<file path="config.mk">
export PLATFORM = asap7
export DESIGN_NAME = spike_encoder
export DESIGN_NICKNAME = d
export VERILOG_FILES = /design/src/rtl/spike_encoder.sv
export SDC_FILE = /design/constraint.sdc
export NUM_CORES = 1
export LEC_CHECK = 0
export BUFFER_PORTS_ARGS = -buffer_cell BUFx2_ASAP7_75t_R
export CORE_MARGIN = 1.5
export CORE_UTILIZATION = 62
export CORNER = WC
export CTS_BUF_LIST = BUFx8_ASAP7_75t_R
export DETAILED_ROUTE_END_ITERATION = 8
export PLACE_DENSITY = 0.89
export SYNTH_ARGS = -nofsm -noshare
export SYNTH_HDL_FRONTEND = slang
export SYNTH_SLANG_ARGS = --single-unit
</file>
<file path="constraint.sdc">
# times in ps, capacitances in fF
create_clock -name clk -period 1900 [get_ports clk]
set_input_delay 95 -clock clk [delete_from_list [all_inputs] [get_ports clk]]
set_output_delay 95 -clock clk [all_outputs]
set_load 2 [all_outputs]
</file>
<file path="src/rtl/spike_encoder.sv">
// Time-to-first-spike encoder: latches an intensity vector, then emits one
// spike per nonzero channel over a MAX+1 cycle window, followed by a short gap.
module spike_encoder #(
    parameter int unsigned NUM_CH  = 8,
    parameter int unsigned VBITS   = 3,
    parameter int unsigned GAP_CYC = 2
) (
    input  logic                         clk,
    input  logic                         rst_n,
    input  logic                         clear,
    input  logic                         in_valid,
    output logic                         in_ready,
    input  logic [NUM_CH-1:0][VBITS-1:0] values,
    output logic [NUM_CH-1:0]            spikes_out,
    output logic [VBITS-1:0]             time_out,
    output logic                         busy,
    output logic                         window_done,
    output logic [$clog2(NUM_CH+1)-1:0]  spike_cnt
);

    localparam int unsigned CW = $clog2(NUM_CH + 1);
    localparam int unsigned GW = (GAP_CYC > 1) ? $clog2(GAP_CYC) : 1;
    localparam logic [VBITS-1:0] T_MAX    = '1;
    localparam logic [GW-1:0]    GAP_LAST = GW'(GAP_CYC - 1);

    typedef enum logic [1:0] {
        S_IDLE,
        S_ENCODE,
        S_GAP
    } state_e;

    state_e                       state_q, state_d;
    logic [NUM_CH-1:0][VBITS-1:0] vals_q, vals_d;
    logic [VBITS-1:0]             time_q, time_d;
    logic [GW-1:0]                gap_q, gap_d;
    logic [CW-1:0]                cnt_q, cnt_d;
    logic [NUM_CH-1:0]            fire;
    logic [CW-1:0]                fire_cnt;
    logic                         accept;

    assign in_ready    = (state_q == S_IDLE) && !clear;
    assign accept      = in_ready && in_valid;
    assign busy        = (state_q != S_IDLE);
    assign time_out    = time_q;
    assign window_done = (state_q == S_ENCODE) && (time_q == T_MAX);
    assign spikes_out  = fire;
    assign spike_cnt   = cnt_q + fire_cnt;

    // A channel fires when the step reaches MAX - value, so brighter inputs fire first.
    always_comb begin
        fire     = '0;
        fire_cnt = '0;
        for (int unsigned i = 0; i < NUM_CH; i++) begin
            if ((state_q == S_ENCODE) && (vals_q[i] != '0) &&
                ((T_MAX - vals_q[i]) == time_q)) begin
                fire[i] = 1'b1;
            end
            fire_cnt = fire_cnt + CW'(fire[i]);
        end
    end

    always_comb begin
        state_d = state_q;
        vals_d  = vals_q;
        time_d  = time_q;
        gap_d   = gap_q;
        cnt_d   = cnt_q;
        if (clear) begin
            state_d = S_IDLE;
            time_d  = '0;
            gap_d   = '0;
            cnt_d   = '0;
        end else begin
            unique case (state_q)
                S_IDLE: begin
                    if (accept) begin
                        state_d = S_ENCODE;
                        vals_d  = values;
                        time_d  = '0;
                        cnt_d   = '0;
                    end
                end
                S_ENCODE: begin
                    cnt_d = spike_cnt;
                    if (time_q == T_MAX) begin
                        state_d = S_GAP;
                        time_d  = '0;
                        gap_d   = '0;
                    end else begin
                        time_d = time_q + 1'b1;
                    end
                end
                S_GAP: begin
                    if (gap_q == GAP_LAST) begin
                        state_d = S_IDLE;
                        cnt_d   = '0;
                    end else begin
                        gap_d = gap_q + 1'b1;
                    end
                end
                default: state_d = S_IDLE;
            endcase
        end
    end

    always_ff @(posedge clk or negedge rst_n) begin
        if (!rst_n) begin
            state_q <= S_IDLE;
            vals_q  <= '0;
            time_q  <= '0;
            gap_q   <= '0;
            cnt_q   <= '0;
        end else begin
            state_q <= state_d;
            vals_q  <= vals_d;
            time_q  <= time_d;
            gap_q   <= gap_d;
            cnt_q   <= cnt_d;
        end
    end

endmodule

</file>
==> impl_results.rst, run 1 <==
.. list-table::
   :header-rows: 1

   * - Metric
     - Value
   * - Clock root buffer
     - BUFx8_ASAP7_75t_R
   * - Final critical-path share of the clock period
     - 0.674
   * - Kind of end point of the critical path
     - output pin
   * - Die span in x
     - about 10 um
   * - Global route overflow
     - 0
   * - Largest clock skew in the final design
     - 2.74 ps
   * - Die height
     - 10.1 um
   * - Critical path start-end classification
     - reg2out
   * - Clock group share of total power
     - 0.304
   * - Post-CTS Resized
     - 0
   * - Core region area
     - between 50 and 60 um^2
   * - GRT Util Overall
     - 0.0699
   * - Placed wire-length estimate
     - between 400 and 500 um
   * - Least-Margin Pin Slew
     - 224 ps
   * - Area of combinational cells with multiple inputs
     - roughly 17 um^2
   * - Pwr/cell area
     - 1230 nW/um^2
   * - Routed WL per cell
     - 1.63 um
   * - Placer's final routability congestion estimate
     - ~0.54
   * - Maximum number of pins on one net before global-route repair
     - 50
   * - Post-layout instance count excluding filler cells
     - 339
   * - Cell internal power dissipation
     - roughly 32 uW
   * - Total chip power
     - between 40 and 50 uW
   * - Post-synth design cell area
     - 31.7 um^2
   * - Hold Crit Class
     - in2reg
   * - CTS Hold Buffers Added
     - 0
   * - Minimum setup slack among reg-to-reg paths
     - 800 ps
   * - Detailed Route WL
     - 554 um
   * - Fill count
     - around 270
   * - Startpoint class of the critical path
     - flip-flop
   * - Max-Cap Viols
     - 0
   * - Area Overhead vs Synth
     - 19.0%
   * - Clock buffers created by TritonCTS
     - 5
   * - Flops & latches, synth
     - 34
   * - Sequential group share of total power
     - 0.416
   * - CTS max path bufs
     - 2
   * - Mapped Cells
     - 212
   * - Count of warnings emitted by yosys
     - 1
   * - Share of cells above drive strength 1
     - 0.324
   * - Number of placed instances with taps included
     - 331
   * - Unique cell type count in the Yosys netlist
     - 33
   * - First-pass iteration count of the detailed router
     - 4
   * - Critical path launch point
     - time_out[2]
   * - Commonest non-fill, non-tap cell in the layout
     - BUFx2_ASAP7_75t_R
   * - Run status
     - complete, no violations
   * - Mean post-synth cell area
     - 0.149 um^2
   * - Setup repair bufs after CTS
     - 0
   * - Clock latency on the worst-skew pair
     - ~66 ps
   * - Data required time at the worst endpoint
     - 1805 ps
   * - Antenna viol nets, final
     - 0
   * - Drc violations
     - 0
   * - Startpoint of the most critical hold path
     - values[3]
   * - Final max-slew violation count
     - 0
   * - Max Clk Rate
     - 0.781 GHz
   * - CTS H-tree lvls
     - 2
   * - Count of buffers inserted at the top-level ports
     - 45
   * - Critical-path maximum fanout
     - 11
   * - Final setup violation count
     - 0
   * - Initial Util
     - 0.633
   * - Critical Path AT
     - about 1200 ps
   * - Setup TNS
     - 0 ps
   * - Final #Nets
     - 319
   * - Wire length of the first global-routing pass
     - 910 um
   * - Commonest non-fill, non-tap cells in the layout
     - BUFx2_ASAP7_75t_R, AO21x1_ASAP7_75t_R, DFFASRHQNx1_ASAP7_75t_R, TIEHIx1_ASAP7_75t_R, NOR2x1_ASAP7_75t_R
   * - Die outline area
     - 103 um^2
   * - Startpoint of the lowest-slack register-to-register path
     - time_out[2]
   * - Seq/Total Area, Yosys
     - 0.407
   * - RSZ-0062 raised after global routing
     - false
   * - Worst VDD drop
     - between 0.3 and 0.4 mV
   * - CTS tree
     - built
   * - Number of vias per cell
     - 6.23
   * - Clock Sinks
     - 34
   * - Fin Hold WS
     - 57.9 ps
   * - Vias after detailed routing
     - 2111
   * - Combinational share of power
     - 0.280
   * - Net Sw Frac
     - 0.309
   * - P_sw
     - 14.3 uW
   * - Boundary Pins
     - 46
   * - Clock input transition at the sequential cells of the worst setup and hold paths
     - 22 ps
   * - Inserted Diodes
     - 0
   * - Time the worst path needs with I/O delays and setup
     - 1281 ps
   * - Vias in the first global route
     - 2001
   * - Worst-case headroom to the max-slew limit
     - 0.301
   * - Number of DRC markers after the initial detailed-route iteration
     - 33
   * - Leakage
     - 0.375 uW
   * - Sequential Area
     - 12.9 um^2
   * - Final hold violation count
     - 0
   * - Std-Cell Rows
     - 26
## stage by stage
step | area [um^2] | utilization | setup WS, ps
2_1_floorplan | 33.1 | - | 841
3_3_place_gp | 36.5 | 0.730 | 712
3_5_place_dp | 36.5 | 0.730 | 688
4_1_cts | 37.7 | 0.753 | 613
5_1_grt | 37.7 | 0.753 | 571
6_report | 37.7 | 0.753 | 619
## state kept, by name, summed over array words and instances (netlist names)
signal and cells:
vals_q 24, cnt_q 4, time_out 3, state_q 2
gap_q 1
## cells in the mapped netlist, drive strengths merged
| library cell | number | area [um^2] |
|---|---|---|
| NOR2 | 30 | 2.68 |
| AO21 | 35 | 3.06 |
| TIEHI | 1 | 0.0437 |
| AOI211 | 2 | 0.350 |
| OA22 | 1 | 0.146 |
| INV | 15 | 0.671 |
| BUF | 12 | 1.46 |
| AO221 | 1 | 0.146 |
| AO22 | 3 | 0.394 |
| XNOR2 | 7 | 1.12 |
| AND2 | 3 | 0.321 |
| OR3 | 6 | 0.525 |
| MAJ | 3 | 0.394 |
| XOR2 | 14 | 2.25 |
| AOI21 | 8 | 0.933 |
| OAI21 | 2 | 0.233 |
| NAND2 | 10 | 0.991 |
| OA222 | 1 | 0.175 |
| OR4 | 1 | 0.102 |
| FA | 5 | 1.02 |
| OR2 | 2 | 0.175 |
| AND4 | 7 | 0.714 |
| DFFASRHQN | 34 | 12.9 |
| AND3 | 4 | 0.350 |
| OA21 | 5 | 0.510 |
## power by group through the flow
stage / combinational [uW] / sequential [uW] / clock (uW)
detailed placement: 13.0 / 19.5 / 0
CTS: 13.1 / 19.3 / 14.2
global placement: 12.8 / 19.4 / 0
global route: 13.7 / 19.5 / 14.7
finish: 13.0 / 19.3 / 14.1
floorplan: 11.2 / 18.8 / 0
## cells by family after synthesis
kind of cell | share of synthesized area
other | 0.00138
adders and majority gates | 0.0447
and+or+nand+nor | 0.185
DFF | 0.407
buffers and inverters | 0.0673
xor gates and xnor gates | 0.106
AOI/OAI and AO/OA | 0.188
## layer usage
layer,vias to the layer above,global-route usage,routed length [um],part of all wire
M1,809,-,-,-
M2,1134,0.152,191,0.34
M3,140,0.132,265,0.48
M4,28,0.0359,72,0.13
M5,0,0.0238,24,0.043
M6,0,0,0,0
M7,-,0,0,0
## path summary, 6_finish.rpt
kind                           endpoint  depth (start not counted)
min                           vals_q[3]                          2
min in group asynchronous    state_q[1]                          1
min reg2reg                    cnt_q[0]                          2
max reg2reg                    cnt_q[3]                         16
max                        spike_cnt[3]                         17
max in group asynchronous    vals_q[16]                          1
## critical path: stages, from the launching register on
cell,delay [ps]
DFFASRHQNx1_ASAP7_75t_R,151
INVx2_ASAP7_75t_R,70
NAND2x1_ASAP7_75t_R,36
AO21x1_ASAP7_75t_R,33
AND4x1_ASAP7_75t_R,58
FAx1_ASAP7_75t_R,103
INVx1_ASAP7_75t_R,27
FAx1_ASAP7_75t_R,132
INVx1_ASAP7_75t_R,30
FAx1_ASAP7_75t_R,102
INVx1_ASAP7_75t_R,30
FAx1_ASAP7_75t_R,85
MAJx2_ASAP7_75t_R,60
OA21x2_ASAP7_75t_R,31
OA222x2_ASAP7_75t_R,51
AND2x2_ASAP7_75t_R,33
XNOR2x2_ASAP7_75t_R,52
BUFx2_ASAP7_75t_R,33
## cell type report
cell class                      instances  area share
Multi-Input combinational cell        150       0.441
Sequential cell                        34       0.342
Timing Repair Buffer                   46      0.0890
Tap cell                               52      0.0403
Tie cell                               34      0.0395
Clock buffer                            6      0.0279
Inverter                               15      0.0178
Clock inverter                          2     0.00271
Power figures use the tool's default switching activity.
==> run 2: changes to the inputs <==
CORE_UTILIZATION = 52   (was 62)
PLACE_DENSITY = 0.79   (was 0.89)
clock period = 1140 ps   (was 1900 ps; I/O delays follow)
==> impl_results.rst, run 2 (synthesized netlist as in run 1, its figures left out) <==
.. list-table::
   :header-rows: 1

   * - Metric
     - Value
   * - RSZ-0062 raised after global routing
     - false
   * - Fill count
     - 327
   * - Critical-path maximum fanout
     - 6
   * - Number of placed instances with taps included
     - 342
   * - Area Overhead vs Synth
     - 21.9%
   * - Run status
     - complete, no violations
   * - Area of combinational cells with multiple inputs
     - 16.6 um^2
   * - Std-Cell Rows
     - 28
   * - CTS max path bufs
     - 2
   * - Routing usage on M3
     - 0.115
   * - Maximum number of pins on one net before global-route repair
     - 50
   * - Critical path launch point
     - time_out[2]
   * - Worst-case headroom to the max-slew limit
     - 0.303
   * - Wire length of the first global-routing pass
     - around 910 um
   * - Post-layout instance count excluding filler cells
     - 354
   * - Routed WL per cell
     - ~1.6 um
   * - Clock input transition at the sequential cells of the worst setup and hold paths
     - 22 ps
   * - Share of cells above drive strength 1
     - 0.349
   * - Final #Nets
     - 331
   * - Least-Margin Pin Slew
     - 223 ps
   * - Number of vias per cell
     - 6.04
   * - GRT Util Overall
     - 0.0620
   * - Vias after detailed routing
     - 2138
   * - Worst VDD drop
     - 0.517 mV
   * - Commonest non-fill, non-tap cell in the layout
     - BUFx2_ASAP7_75t_R
   * - Antenna viol nets, final
     - 0
   * - Post-CTS Resized
     - 0
   * - Data required time at the worst endpoint
     - roughly 1100 ps
   * - Die outline area
     - 117 um^2
   * - Startpoint of the most critical hold path
     - values[11]
   * - Count of buffers inserted at the top-level ports
     - 45
   * - Global-route layer with the greatest usage
     - M2
   * - Leakage
     - about 0.39 uW
   * - M4 routing resource usage after global routing
     - 0.0347
   * - Number of DRC markers after the initial detailed-route iteration
     - 43
   * - Largest clock skew in the final design
     - just under 3 ps
   * - Sequential Area
     - 12.9 um^2
   * - Die height
     - approximately 11 um
   * - Critical path start-end classification
     - reg2out
   * - Vias in the first global route
     - just under 2000
   * - Final critical-path share of the clock period
     - 0.942
   * - Core region area
     - just under 60 um^2
   * - Commonest non-fill, non-tap cells in the layout
     - BUFx2_ASAP7_75t_R, AO21x1_ASAP7_75t_R, DFFASRHQNx1_ASAP7_75t_R, TIEHIx1_ASAP7_75t_R, NOR2x1_ASAP7_75t_R
   * - Setup TNS
     - 0 ps
   * - Detailed Route WL
     - 579 um
   * - Boundary Pins
     - 46
   * - Placed wire-length estimate
     - 451 um
   * - Initial Util
     - 0.538
   * - Max Clk Rate
     - ~0.93 GHz
   * - Clock root buffer
     - BUFx8_ASAP7_75t_R
   * - CTS H-tree lvls
     - 2
   * - Clock buffers created by TritonCTS
     - 5
   * - Global route overflow
     - 0
   * - Largest register FFs
     - 24
   * - Pwr/cell area
     - between 1500 and 2000 nW/um^2
   * - Startpoint of the lowest-slack register-to-register path
     - time_out[2]
   * - Final setup violation count
     - 0
   * - Time the worst path needs with I/O delays and setup
     - roughly 1100 ps
   * - Clock latency on the worst-skew pair
     - 67 ps
   * - Register containing the most flip-flops in the final layout
     - vals_q
   * - Placer's final routability congestion estimate
     - 0.541
   * - Drc violations
     - 0
   * - CTS Hold Buffers Added
     - 0
   * - Startpoint class of the critical path
     - flip-flop
   * - First-pass iteration count of the detailed router
     - 3
   * - Die span in x
     - 10.8 um
   * - Inserted Diodes
     - 0
   * - Hold Crit Class
     - in2reg
   * - Final max-slew violation count
     - 0
   * - Final Instance Area
     - between 30 and 40 um^2
   * - Post-DP Area
     - 37.1 um^2
   * - Kind of end point of the critical path
     - output pin
   * - CTS tree
     - built
   * - Clock Sinks
     - 34
   * - Critical Path AT
     - 1016 ps
   * - M2 usage
     - 0.132
   * - Max-Cap Viols
     - 0
   * - Final hold violation count
     - 0
## run 2: cell count changes in the layout (fill, tap and decap cells not counted)
cell	delta
BUFx2_ASAP7_75t_R	+10
BUFx3_ASAP7_75t_R	+1
BUFx6f_ASAP7_75t_R	+1
BUFx8_ASAP7_75t_R	-1
INVx2_ASAP7_75t_R	-1
INVx4_ASAP7_75t_R	+1
## run 2: report_power, final
group | switching (uW) | total (uW) | internal, uW
sequential | 4.74 | 31.6 | 26.8
clock | 9.61 | 21.8 | 12.1
combinational | 9.85 | 22.2 | 12.1
## run 2: layer usage
metal / up-vias / wire length, um
M4: 28 / 72
M7: - / 0
M2: 1156 / 217
M5: 0 / 27
M6: 0 / 0
M1: 832 / -
M3: 122 / 261
## run 2: timing repair
| action | in CTS | in global routing |
|---|---|---|
| endpoints found under the setup margin | 1 | 1 |
| pin swaps | 1 | 2 |
| setup buffers | 1 | 4 |
## run 2: cell type report
cell class,instances,area share
Timing Repair Buffer,58,0.112
Tap cell,56,0.0423
Tie cell,34,0.0385
Clock inverter,2,0.00340
Inverter,15,0.0174
Sequential cell,34,0.334
Multi-Input combinational cell,150,0.430
Clock buffer,5,0.0227
## run 2: metrics by stage
stage | worst slack, ps | power, uW | hold slack, ps | util
3_3_place_gp | 54.4 | 53.9 | 93.1 | 0.632
5_1_grt | 16.4 | 78.2 | 17.8 | 0.656
2_1_floorplan | 119 | 49.8 | 28.8 | -
6_report | 66.6 | 75.5 | 19.6 | 0.656
3_5_place_dp | 32.1 | 54.1 | 93.5 | 0.632
4_1_cts | 25.6 | 75.8 | 19.4 | 0.651
## run 2: final timing paths
| path | slack (ps) | cells after the start | end |
|---|---|---|---|
| worst max-delay path | 67 | 18 | spike_cnt[3] |
| worst min-delay path | 20 | 2 | vals_q[11] |
| worst max register to register | 188 | 17 | cnt_q[2] |
| worst min register to register | 117 | 2 | cnt_q[0] |
| max in group asynchronous | 1060 | 1 | cnt_q[3] |
| min in group asynchronous | 34 | 1 | vals_q[5] |
## run 2: worst max-delay path, cell delays in order, from the launching register on
cell and delay, ps:
DFFASRHQNx1_ASAP7_75t_R 121, INVx2_ASAP7_75t_R 44, NAND2x1_ASAP7_75t_R 31, AO21x1_ASAP7_75t_R 33
AND4x1_ASAP7_75t_R 59, FAx1_ASAP7_75t_R 83, INVx1_ASAP7_75t_R 30, FAx1_ASAP7_75t_R 71
INVx1_ASAP7_75t_R 27, FAx1_ASAP7_75t_R 100, INVx1_ASAP7_75t_R 29, FAx1_ASAP7_75t_R 36
BUFx3_ASAP7_75t_R 43, AND3x1_ASAP7_75t_R 39, OA22x2_ASAP7_75t_R 34, OA222x2_ASAP7_75t_R 49
AND2x2_ASAP7_75t_R 34, XNOR2x2_ASAP7_75t_R 52, BUFx2_ASAP7_75t_R 33
